File: src/rtl/alu_seq_pkg.sv
// Shared definitions for the alu_seq block: opcode encodings, FSM state type
// and the registered flag bundle.
package alu_seq_pkg;

    localparam int OPC_W = 4;

    localparam logic [OPC_W-1:0] OP_ADD  = 4'd0;
    localparam logic [OPC_W-1:0] OP_SUB  = 4'd1;
    localparam logic [OPC_W-1:0] OP_AND  = 4'd2;
    localparam logic [OPC_W-1:0] OP_OR   = 4'd3;
    localparam logic [OPC_W-1:0] OP_XOR  = 4'd4;
    localparam logic [OPC_W-1:0] OP_GTU  = 4'd5;
    localparam logic [OPC_W-1:0] OP_SHLA = 4'd6;
    localparam logic [OPC_W-1:0] OP_SHLB = 4'd7;
    localparam logic [OPC_W-1:0] OP_MUL  = 4'd8;

    typedef enum logic {
        ST_IDLE = 1'b0,
        ST_MUL  = 1'b1
    } state_t;

    typedef struct packed {
        logic carry;
        logic zero;
        logic neg;
        logic ovf;
        logic err;
    } flags_t;

endpackage

File: src/rtl/alu_seq_mul.sv
// Iterative unsigned shift-add multiplier: one partial product per cycle,
// WIDTH iterations after start. done is high for the cycle in which the
// product is complete; the owner must consume it on that edge.
module alu_seq_mul #(
    parameter int WIDTH = 8
) (
    input  logic               clk,
    input  logic               rst_n,
    input  logic               start,
    input  logic [WIDTH-1:0]   a,
    input  logic [WIDTH-1:0]   b,
    output logic               busy,
    output logic               done,
    output logic [2*WIDTH-1:0] product
);

    localparam logic [WIDTH-1:0] CNT_MAX = WIDTH'(WIDTH);

    logic               busy_q;
    logic [WIDTH-1:0]   cnt_q;
    logic [2*WIDTH-1:0] acc_q;
    logic [2*WIDTH-1:0] mcand_q;
    logic [WIDTH-1:0]   mplier_q;

    assign busy    = busy_q;
    assign done    = busy_q && (cnt_q == CNT_MAX);
    assign product = acc_q;

    // Load operands on start, then add/shift once per cycle until WIDTH steps are done.
    always_ff @(posedge clk) begin
        if (!rst_n) begin
            busy_q   <= 1'b0;
            cnt_q    <= '0;
            acc_q    <= '0;
            mcand_q  <= '0;
            mplier_q <= '0;
        end else if (start) begin
            busy_q   <= 1'b1;
            cnt_q    <= '0;
            acc_q    <= '0;
            mcand_q  <= {{WIDTH{1'b0}}, a};
            mplier_q <= b;
        end else if (busy_q && !done) begin
            if (mplier_q[0]) begin
                acc_q <= acc_q + mcand_q;
            end
            mcand_q  <= {mcand_q[2*WIDTH-2:0], 1'b0};
            mplier_q <= {1'b0, mplier_q[WIDTH-1:1]};
            cnt_q    <= cnt_q + 1'b1;
        end else if (done) begin
            busy_q <= 1'b0;
        end
    end

endmodule

File: src/rtl/alu_seq.sv
// Registered, valid/ready-handshaked ALU with status flags.
// Optional iterative multiplier (opcode 8) built only when ALU_SEQ_MUL_EN is
// defined; otherwise opcode 8 is reported as illegal.
//
// Handshake: an op transfers in when in_valid && in_ready, a result transfers
// out when out_valid && out_ready. in_ready is high only in IDLE with the output
// register free or draining this cycle, so an accept and a drain can share an
// edge. A stalled result (out_valid && !out_ready) holds out/out_hi/flags stable.
module alu_seq
    import alu_seq_pkg::*;
#(
    parameter int WIDTH = 8
) (
    input  logic             clk,
    input  logic             rst_n,
    input  logic             in_valid,
    output logic             in_ready,
    input  logic [WIDTH-1:0] ina,
    input  logic [WIDTH-1:0] inb,
    input  logic [OPC_W-1:0] opcode,
    output logic             out_valid,
    input  logic             out_ready,
    output logic [WIDTH-1:0] out,
    output logic [WIDTH-1:0] out_hi,
    output logic             carry_flag,
    output logic             zero_flag,
    output logic             neg_flag,
    output logic             ovf_flag,
    output logic             err_flag
);

    state_t           state_q;
    state_t           state_d;
    logic             accept;
    logic             start_mul;
    logic             mul_busy;
    logic             mul_done;
    logic [WIDTH-1:0] sc_res;
    flags_t           sc_flags;
    logic             out_valid_q;
    logic [WIDTH-1:0] res_q;
    flags_t           flags_q;

    assign in_ready = rst_n && (state_q == ST_IDLE) && !mul_busy
                      && (!out_valid_q || out_ready);
    assign accept   = in_valid && in_ready;

`ifdef ALU_SEQ_MUL_EN
    logic [2*WIDTH-1:0] mul_prod;
    logic [WIDTH-1:0]   res_hi_q;

    assign start_mul = accept && (opcode == OP_MUL);

    alu_seq_mul #(.WIDTH(WIDTH)) u_mul (
        .clk     (clk),
        .rst_n   (rst_n),
        .start   (start_mul),
        .a       (ina),
        .b       (inb),
        .busy    (mul_busy),
        .done    (mul_done),
        .product (mul_prod)
    );

    // High half of the product; cleared by every single-cycle result.
    always_ff @(posedge clk) begin
        if (!rst_n) begin
            res_hi_q <= '0;
        end else if (accept && !start_mul) begin
            res_hi_q <= '0;
        end else if (mul_done) begin
            res_hi_q <= mul_prod[2*WIDTH-1:WIDTH];
        end
    end

    assign out_hi = res_hi_q;
`else
    assign start_mul = 1'b0;
    assign mul_busy  = 1'b0;
    assign mul_done  = 1'b0;
    assign out_hi    = '0;
`endif

    // FSM state register.
    always_ff @(posedge clk) begin
        if (!rst_n) begin
            state_q <= ST_IDLE;
        end else begin
            state_q <= state_d;
        end
    end

    // FSM next state: IDLE -> MUL on a multiply accept, back when the product is ready.
    always_comb begin
        state_d = state_q;
        case (state_q)
            ST_IDLE: if (start_mul) state_d = ST_MUL;
            ST_MUL:  if (mul_done)  state_d = ST_IDLE;
            default: state_d = ST_IDLE;
        endcase
    end

    // Single-cycle datapath: result and flags for every non-multiply opcode.
    always_comb begin
        sc_res   = '0;
        sc_flags = '0;
        case (opcode)
            OP_ADD: begin
                {sc_flags.carry, sc_res} = {1'b0, ina} + {1'b0, inb};
                sc_flags.ovf = (ina[WIDTH-1] == inb[WIDTH-1])
                               && (sc_res[WIDTH-1] != ina[WIDTH-1]);
            end
            OP_SUB: begin
                {sc_flags.carry, sc_res} = {1'b0, ina} + {1'b0, ~inb} + (WIDTH+1)'(1);
                sc_flags.ovf = (ina[WIDTH-1] == ~inb[WIDTH-1])
                               && (sc_res[WIDTH-1] != ina[WIDTH-1]);
            end
            OP_AND:  sc_res = ina & inb;
            OP_OR:   sc_res = ina | inb;
            OP_XOR:  sc_res = ina ^ inb;
            OP_GTU:  sc_res = {{(WIDTH-1){1'b0}}, (ina > inb)};
            OP_SHLA: begin
                sc_res         = {ina[WIDTH-2:0], 1'b0};
                sc_flags.carry = ina[WIDTH-1];
            end
            OP_SHLB: begin
                sc_res         = {inb[WIDTH-2:0], 1'b0};
                sc_flags.carry = inb[WIDTH-1];
            end
`ifdef ALU_SEQ_MUL_EN
            OP_MUL: sc_res = '0;
`endif
            default: sc_flags.err = 1'b1;
        endcase
        sc_flags.zero = (sc_res == '0);
        sc_flags.neg  = sc_res[WIDTH-1];
    end

    // Output register: load on single-cycle accept or multiply completion, else drain.
    always_ff @(posedge clk) begin
        if (!rst_n) begin
            out_valid_q <= 1'b0;
            res_q       <= '0;
            flags_q     <= '0;
        end else if (accept && !start_mul) begin
            out_valid_q <= 1'b1;
            res_q       <= sc_res;
            flags_q     <= sc_flags;
        end
`ifdef ALU_SEQ_MUL_EN
        else if (mul_done) begin
            out_valid_q   <= 1'b1;
            res_q         <= mul_prod[WIDTH-1:0];
            flags_q       <= '0;
            flags_q.zero  <= (mul_prod == '0);
            flags_q.neg   <= mul_prod[WIDTH-1];
        end
`endif
        else if (accept || (out_valid_q && out_ready)) begin
            out_valid_q <= 1'b0;
        end
    end

    assign out_valid  = out_valid_q;
    assign out        = res_q;
    assign carry_flag = flags_q.carry;
    assign zero_flag  = flags_q.zero;
    assign neg_flag   = flags_q.neg;
    assign ovf_flag   = flags_q.ovf;
    assign err_flag   = flags_q.err;

endmodule

File: config.mk
export PLATFORM = ihp-sg13g2
export DESIGN_NAME = alu_seq
export DESIGN_NICKNAME = d
export VERILOG_FILES = /design/src/rtl/alu_seq_pkg.sv /design/src/rtl/alu_seq_mul.sv /design/src/rtl/alu_seq.sv
export SDC_FILE = /design/constraint.sdc
export NUM_CORES = 1
export LEC_CHECK = 0
export BUFFER_PORTS_ARGS = -buffer_cell sg13g2_buf_1
export CAP_MARGIN = 20
export CORE_UTILIZATION = 50
export CTS_CLUSTER_SIZE = 7
export DETAILED_ROUTE_END_ITERATION = 10
export GPL_TIMING_DRIVEN = 0
export PLACE_DENSITY = 0.79
export SLEW_MARGIN = 10
export SYNTH_ARGS = -nofsm -noshare
export SYNTH_HDL_FRONTEND = slang
export SYNTH_SLANG_ARGS = --single-unit
File: constraint.sdc
create_clock -name clk -period 3.1 [get_ports clk]
set_clock_uncertainty 0.1 [all_clocks]
set_input_delay 0.62 -clock clk [delete_from_list [all_inputs] [get_ports clk]]
set_output_delay 0.62 -clock clk [all_outputs]
set_load 0.03 [all_outputs]
======== Word-level counts from Yosys, hierarchy flattened ========
Cells that the tools add are included.
storage, ports and cells
  flip-flop bits (word level) ............. 15
  bits of input ports ..................... 24
  output and inout port bits .............. 23
  logic and storage cells ................. 49
operators by class
  add/subtract/negate cells ............... 3
  order comparisons ....................... 1
  eq/ne operators ......................... 11
  mux-type cells .......................... 7
  bitwise gates (word level) .............. 6
  reductions and logical operators ........ 13
operator list
  kind                 count
  $pmux 8 s8           1
  $add 8x8->9          2
  $eq 4x3->1 const B   4
  $add 9x1->9 const B  1
  $and 8x8->8          1
  $eq 4x2->1 const B   2
  $gt 8x8->1           1
  $logic_not 8->1      1
  $not 8->8            1
  $or 8x8->8           1
  $reduce_or 8->1      1
  $xor 8x8->8          1
  $logic_and 1x1->1    6
  $eq 4x1->1 const B   1
  $logic_not 4->1      1
  $pmux 1 s2           2
  $pmux 1 s4           1
  $mux 1               3
  $eq 1x1->1           2
  $logic_or 1x1->1     2
  $ne 1x1->1           2
  $not 1->1            2
  $reduce_bool 2->1    1
  $logic_not 1->1      1

======== Logic depth before layout (Yosys ltp) ========
Gate-level depths: netlist (run 1).
  depth after elaboration ................. 7
  gate-level depth with buffers ........... 11
  gate-level depth less buffers ........... 9

======== Least setup slack after synthesis (run 1) ========
Ideal clock, no wire load.
  path type ............................... input port to flip-flop
  start point ............................. in inb[2]
  end point ............................... reg flags_q, in the netlist zero_flag
  library setup time ...................... 0.117 ns
  arrival ................................. 1.882 ns
  required time ........................... 2.883 ns
  path slack .............................. 1.001 ns
  stages on the path ...................... 11
  buffers on the path ..................... 2
  cells stage by stage .................... buf_2 -> nand2_1 -> a221oi_1 -> buf_2 -> a21oi_1 -> a22oi_1 -> mux2_1 -> nor4_1 -> nand2b_1 -> nor4_1 -> a21o_1
on the way
  cells in the longest elaborated chain, start to end .. 5
  elaborated cells between the ends (all ways) .. 10
  those cells by class .................... add/sub: 3; order compare: 1; mux: 1; bitwise: 4; reduce/logical: 1
ends and longest elaborated chain
  item                  line            RTL
  start, declared       alu_seq.sv:19   input logic [WIDTH-1:0] inb,
  $not 8->8             alu_seq.sv:114  {sc_flags.carry, sc_res} = {1'b0, ina} + {1'b0, ~inb} + (WIDTH+1)'(1);
  $add 8x8->9           alu_seq.sv:114
  $add 9x1->9           alu_seq.sv:114
  $pmux 8 s8 *          alu_seq.sv:107  case (opcode)
  $logic_not 8->1 *     alu_seq.sv:135  sc_flags.zero = (sc_res == '0);
  end signal, assigned  alu_seq.sv:148  flags_q <= sc_flags;
  end, declared         alu_seq.sv:42   flags_t flags_q;
Every way passes the cells marked *; elsewhere a longest branch is shown, timed or not.
A chain may end at the register's enable or synchronous reset.

======== Worst setup path after layout (run 1) ========
  start point ............................. in ina[1]
  end point ............................... reg flags_q, in the netlist zero_flag
on the way
  cells in the longest elaborated chain, start to end .. 4
  elaborated cells between the ends (all ways) .. 9
  those cells by class .................... add/sub: 3; order compare: 1; mux: 1; bitwise: 3; reduce/logical: 1
ends and longest elaborated chain
  item               line            RTL
  start, declared    alu_seq.sv:18   input logic [WIDTH-1:0] ina,
  $add 8x8->9        alu_seq.sv:114
  $add 9x1->9        alu_seq.sv:114
  $pmux 8 s8 *       alu_seq.sv:107
  $logic_not 8->1 *  alu_seq.sv:135
Marked as above.

==> results of run 1 <==
[cell usage in the layout (no fill, tap or decap), types with 4 or more instances in the layout]
cell,n
a21o_1,8
a21oi_1,25
a221oi_1,8
a22oi_1,16
and2_1,11
buf_1,72
buf_2,4
buf_4,8
buf_8,4
dfrbpq_1,13
inv_1,17
nand2_1,34
nand2b_1,14
nand3_1,19
nor2_1,28
nor2b_1,6
nor3_1,11
nor4_1,6
o21ai_1,46
or2_1,4
tiehi,13
tielo,8
xnor2_1,6
xor2_1,5
[power groups by stage]
stage          Combinational [W]  Sequential, W   Clock, W
6_report                0.000189       0.000242  0.0000681
5_1_grt                 0.000208       0.000243  0.0000770
4_1_cts                 0.000186       0.000242  0.0000698
3_5_place_dp            0.000185       0.000245          0
3_3_place_gp            0.000175       0.000244          0
2_1_floorplan           0.000127       0.000254          0
[per-layer routing]
| layer | vias up | track usage [%] | wire length (um) | share of wire, % |
|---|---|---|---|---|
| Metal5 | - | 0 | 0 | 0 |
| Metal4 | 0 | 0.200 | 640 | 7.5 |
| Metal3 | 120 | 12.3 | 3760 | 44 |
| Metal2 | 1086 | 21.5 | 4140 | 48 |
| Metal1 | 1278 | - | - | - |
[state kept, by name, summed over array words and instances (netlist names)]
register,cells
err_flag,1
ovf_flag,1
carry_flag,1
zero_flag,1
out_valid,1
out,8
[critical path: stages]
cell	delay (ps)
buf_1	80
buf_8	80
buf_1	170
nand3_1	150
a221oi_1	160
buf_2	160
a21oi_1	80
a22oi_1	120
mux2_1	180
nor4_1	300
nand2b_1	120
nor4_1	120
a21o_1	130
[cells by family after synthesis]
kind of cell	count (synthesis)
AOI/OAI and AO/OA	103
xor gates and xnor gates	11
buffers and inverters	49
DFF	13
muxes	2
other	2
and+or+nand+nor	145
[path summary, 6_finish.rpt]
kind | startpoint | endpoint | cells after the start
min reg2reg | out[0] | out[0] | 2
max reg2reg | out_valid | zero_flag | 9
min | out[0] | out[0] | 2
max | ina[1] | zero_flag | 13
[layout make-up]
cell class,count,area share (%)
multi-input cells,261,60.2
flip-flops and latches,13,15.4
repair buffers,52,9.10
plain buffers,33,8.40
tie cells,21,3.68
inverters,16,2.10
clock buffers,3,1.05
clock inverters,1,0.131
[through the flow]
stage                     hold WS, ps  cell area (um2)  util (%)  instances  setup WS [ps]
after global placement            176             3930      56.3        373            658
final                             190             4150      59.4        400            562
after global routing              221             4150      59.4        400            421
after floorplan                   257             3720         -        344           1000
after detailed placement          182             4100      58.6        396            407
after CTS                         194             4150      59.4        400            582
==> out/metrics.yaml, run 1 <==
global_routing:
  antenna_found_initial: 0
  maximum_number_of_pins_on_one_net_before_global_route_repair: 9
  total_overflow_reported_by_the_global_router: 0
  global_route_total_usage_across_every_layer_pct: 8.20
  first_global_vias: 2405
  grt_first_pass_wirelength_um: 13900
clocking:
  cts.path.max_buffers: 2
  clk_latency_ps: 170
  post-cts-setup-buffers: 0
  clk_pin_slew_ps: 40
  cts_made_buffers: 3
  clock_tree.root_cell: "buf_4"
  htree_levels: 1
  cts_sinks: 13
  post_cts.resized_instances: 0
  post_cts_hold_buffers: 0
  cts_tree: "done"
worst_setup_path:
  critPathMaxFanout: 8
  path_class: "input port to flip-flop"
  worst-r2r-setup-slack_ps: 1570
  cp.arrival_ps: 2500
  cp_startpoint_kind: "input port"
  end_kind: "flip-flop"
  worst-endpoint-required_ps: 3060
synth:
  post_synth_most_frequent_cells: "o21ai_1 (46), nand2_1 (34), nor2_1 (28)"
  netlist_area_mm2: 0.00358
  synthDominantAreaCellType: "dfrbpq_1"
  synth_cell_type_count: 32
  post_synthesis_compound_gate_area_fraction_pct: 28.9
  synth_seq_cells: 13
  synth_top_cells_by_area: "dfrbpq_1 (18%), o21ai_1 (12%), nand2_1 (6.9%), a21oi_1 (6.3%), nor2_1 (5.7%)"
  count_of_mapped_cells_out_of_synthesis: 325
  yosys_warnings: 1
  synthXorXnorAreaFrac_pct: 4.46
  post_synth.cell_area_avg_um2: 11.0
  synth_simple_gate_area_share_pct: 35.3
  seq_area_frac_synth_pct: 17.8
  yosys_most_used_dff: "dfrbpq_1"
  synth_largest_type_area_fraction_pct: 17.8
  multiplexer_share_of_the_synthesized_area_pct: 1.01
  post-synth-top-count-cell: "o21ai_1"
  dominant_combinational_cell_family_by_area_after_synthesis: "simple AND/OR/NAND/NOR gates"
floorplan:
  die-width_um: 120
  die_area_mm2: 0.0143
  core.rowCount: 22
  initial_utilization_pct: 51.3
  core-area_mm2: 0.00699
  number_of_primary_i_o_pins: 47
  tap-cell-count: 0
  die_h_um: 120
sta:
  totalNegativeSetupSlack_ps: 0
  min_period_ps: 2540
  slew_headroom_pct: 80.8
  final.period_utilization_pct: 81.9
  rsz0062_at_grt: "no"
  fanout_violations: 0
  tightest_slew_ps: 482
  finalMaxSlewViolations: 0
  achievable_freq_mhz: 394
  finalHoldViolations: 0
  report.final.setup_viol: 0
placement:
  detailed_place_hpwl_um: 7190
  weighted_congestion_reported_at_the_end_of_routability_driven_placement: 0.470
  numPortBuffers: 29
final_layout:
  finish.net_count: 425
  fillCellCount: 459
  post_route_cells_drive_above_1_share_pct: 4.50
  multiInputGateArea_mm2: 0.00249
  flow.area_growth_from_synthesis_pct: 15.8
  antennaDiodeCount: 0
  area.sequential_um2: 637
pwr:
  internal-power_w: 0.000345
  power.net_switching_w: 0.000154
  clkPwrFrac_pct: 13.6
  sequentialPowerShare_pct: 48.5
  power_frac_comb_pct: 37.9
  cellPowerDensity_mw_per_mm2: 120
  power.share.switching_pct: 30.9
  leakage_nw: 184
  power.ir.vdd_worst_uv: 1130
  power.total_w: 0.000499
route:
  drtPass1Iterations: 4
  routed_wl_um: 8540
  detail_routed_via_count_per_cell: 6.21
  post-route-drc-count: 0
  drt-wirelength-per-cell_um: 21.4
  via_count: 2484
  route.antenna.remaining_nets: 0
  detail_route.iter0.violations: 280
worst_hold_path:
  hp-class: "flip-flop to flip-flop"
status:
  outcome: "completed"
run:
  maxCapViolations: 0
Power figures use the tool's default switching activity.
==> run 2, diff against run 1 <==
--- a/config.mk
+++ b/config.mk
@@ -5,13 +5,14 @@
 export SDC_FILE = /design/constraint.sdc
 export NUM_CORES = 1
 export LEC_CHECK = 0
+export ABC_AREA = 1
 export BUFFER_PORTS_ARGS = -buffer_cell sg13g2_buf_1
 export CAP_MARGIN = 20
 export CORE_UTILIZATION = 50
 export CTS_CLUSTER_SIZE = 7
 export DETAILED_ROUTE_END_ITERATION = 10
 export GPL_TIMING_DRIVEN = 0
-export PLACE_DENSITY = 0.79
+export PLACE_DENSITY = 0.81
 export SLEW_MARGIN = 10
 export SYNTH_ARGS = -nofsm -noshare
 export SYNTH_HDL_FRONTEND = slang
==> constraint.sdc (replaced) <==
create_clock -name clk -period 2.6 [get_ports clk]
set_clock_uncertainty 0.1 [all_clocks]
set_input_delay 0.52 -clock clk [delete_from_list [all_inputs] [get_ports clk]]
set_output_delay 0.52 -clock clk [all_outputs]
set_load 0.03 [all_outputs]
==> out/metrics.yaml, run 2 <==
sta:
  report.final.setup_viol: 0
  finalMaxSlewViolations: 0
  totalNegativeSetupSlack_ps: 0
  slew_headroom_pct: 85.7
  achievable_freq_mhz: 520
  finalHoldViolations: 0
  tightest_slew_ps: 359
  rsz0062_at_grt: "no"
  final.period_utilization_pct: 73.9
  min_period_ps: 1920
  fin_hold_ws_ps: 199
  fanout_violations: 0
worst_setup_path:
  critical_path.startpoint: "opcode[1]"
  worst-r2r-setup-slack_ps: 1310
  end_kind: "flip-flop"
  cp_startpoint_kind: "input port"
  r2r_cells: 9
  worstReg2RegEnd: "zero_flag"
  path_class: "input port to flip-flop"
  timing.rr.start: "out_valid"
  worst-endpoint-required_ps: 2550
  cp.arrival_ps: 1870
  critPathMaxFanout: 5
final_layout:
  finish.net_count: 356
  layout.cells.most_common_list: "buf_1 (53), nand2_1 (44), inv_1 (36), nand3_1 (28), nor2_1 (27)"
  final-instance-count-excl-fill: 331
  layout.cells.most_common: "buf_1"
  largest_register_ffs: 8
  antennaDiodeCount: 0
  post_route_cells_drive_above_1_share_pct: 11.2
  flow.area_growth_from_synthesis_pct: 17.7
clocking:
  post_cts.resized_instances: 0
  clock_tree.root_cell: "buf_4"
  cts_made_buffers: 3
  post_cts_hold_buffers: 0
  htree_levels: 1
  cts_tree: "done"
  cts_sinks: 13
  clk_pin_slew_ps: 50
  clk_latency_ps: 170
  post-cts-setup-buffers: 0
  cts.path.max_buffers: 2
pwr:
  internal-power_w: 0.000386
  clkPwrFrac_pct: 15.3
  power.ir.vdd_worst_uv: 644
  power.net_switching_w: 0.000156
  cellPowerDensity_mw_per_mm2: 166
  leakage_nw: 138
  sequentialPowerShare_pct: 54.2
  power_frac_comb_pct: 30.5
  power.share.switching_pct: 28.7
global_routing:
  global_route_total_usage_across_every_layer_pct: 6.93
  total_overflow_reported_by_the_global_router: 0
  antenna_found_initial: 0
  grt_first_pass_wirelength_um: 9780
  maximum_number_of_pins_on_one_net_before_global_route_repair: 9
  first_global_vias: 1755
synth:
  synth_largest_type_area_fraction_pct: 22.9
  post_synth_most_frequent_cells: "nand2_1 (44), inv_1 (35), nand3_1 (28)"
  synth_simple_gate_area_share_pct: 49.6
  synthXorXnorAreaFrac_pct: 1.04
  seq_area_frac_synth_pct: 22.9
  post_synth.cell_area_avg_um2: 10.5
  synth_seq_cells: 13
  synth_cell_type_count: 27
  post_synthesis_compound_gate_area_fraction_pct: 15.1
  synth_top_cells_by_area: "dfrbpq_1 (23%), nand2_1 (11%), nand3_1 (9.1%), nand2_2 (9.0%), nor2_1 (7.0%)"
  post-synth-top-count-cell: "nand2_1"
  netlist_area_mm2: 0.00278
  yosys_warnings: 1
  multiplexer_share_of_the_synthesized_area_pct: 0
  synthDominantAreaCellType: "dfrbpq_1"
  yosys_most_used_dff: "dfrbpq_1"
  count_of_mapped_cells_out_of_synthesis: 266
  dominant_combinational_cell_family_by_area_after_synthesis: "simple AND/OR/NAND/NOR gates"
floorplan:
  die-width_um: 110
  die_area_mm2: 0.0120
  core-area_mm2: 0.00531
  die_h_um: 110
  tap-cell-count: 0
  number_of_primary_i_o_pins: 47
  initial_utilization_pct: 52.4
  core.rowCount: 19
worst_hold_path:
  min_from: "err_flag"
  hp-class: "flip-flop to flip-flop"
  timing.hold.worst_endpoint: "err_flag"
  hold_path_depth: 2
placement:
  detailed_place_hpwl_um: 5040
  weighted_congestion_reported_at_the_end_of_routability_driven_placement: 0.494
  numPortBuffers: 38
  place.detailed.instances: 327
route:
  drt-wirelength-per-cell_um: 18.0
  route.antenna.remaining_nets: 0
  detail_routed_via_count_per_cell: 5.10
  routed_wl_um: 5950
  via_count: 1687
  detail_route.iter0.violations: 110
  post-route-drc-count: 0
  drtPass1Iterations: 4
run:
  maxCapViolations: 0
status:
  outcome: "completed"
==> run 2: changes by cell type in the layout (fill, tap and decap cells not counted), sizes merged, moves of 5 or more <==
cell    delta
a21o       -8
a22oi      -8
buf       -31
o21ai     -34
and2       -9
inv       +21
nand3      +9
nor3       -9
nand2     +33
xor2       -5
a221oi     -6
==> run 2: critical path: stages <==
cell	delay, ps
buf_1	100
nor2b_1	100
nand2_1	90
inv_1	140
nand2b_1	70
nand3_1	80
a21oi_1	90
nand3_1	130
nor3_1	120
nor2b_1	140
nand3_1	120
nor2_2	70
nand2_2	60
a21oi_2	50
==> run 2: routing by layer <==
layer | GRT usage [%] | wire (um) | part of all wire, % | vias to the layer above
Metal5 | 0 | 0 | 0 | -
Metal4 | 0 | 97 | 1.6 | 0
Metal3 | 11.0 | 2660 | 45 | 18
Metal2 | 17.6 | 3190 | 54 | 693
Metal1 | - | - | - | 976
==> run 2: how the worst max path moves through the flow <==
stage,end,depth (start not counted)
after global routing,zero_flag,14
after detailed placement,zero_flag,18
after CTS,zero_flag,17
final,zero_flag,14
after floorplan,zero_flag,17
after global placement,zero_flag,13
==> run 2: stage by stage <==
step / utilization, % / worst slack (ps) / power (W) / instance area (um2)
final: 61.7 / 679 / 0.000542 / 3270
after global placement: 60.2 / 489 / 0.000456 / 3200
after CTS: 61.7 / 688 / 0.000543 / 3270
after floorplan: - / 870 / 0.000415 / 2920
after detailed placement: 60.7 / 512 / 0.000462 / 3220
after global routing: 61.7 / 544 / 0.000572 / 3270
==> run 2: cells by family (layout without fill, tap and decap cells) <==
group | after synthesis | in the layout
AO/OA/AOI/OAI | 43 | 43
flip-flops | 13 | 13
AND/OR/NAND/NOR | 157 | 157
buffers and inverters | 49 | 95
XOR/XNOR | 2 | 2
other | 2 | 21
==> run 2: power groups by stage <==
stage	clock network, W	registers (W)	logic, W
final	0.0000828	0.000294	0.000166
after global routing	0.0000920	0.000295	0.000185
after CTS	0.0000848	0.000294	0.000165
after detailed placement	0	0.000297	0.000164
after global placement	0	0.000297	0.000160
after floorplan	0	0.000312	0.000103
==> run 2: cell type report <==
type / count / area, um2
Buffer: 12 / 94.3
Clock buffer: 3 / 43.5
Clock inverter: 1 / 5.44
Fill cell: 312 / 2040
Inverter: 37 / 205
Multi-Input combinational cell: 202 / 1830
Sequential cell: 13 / 637
Tie cell: 21 / 152
Timing Repair Buffer: 42 / 305
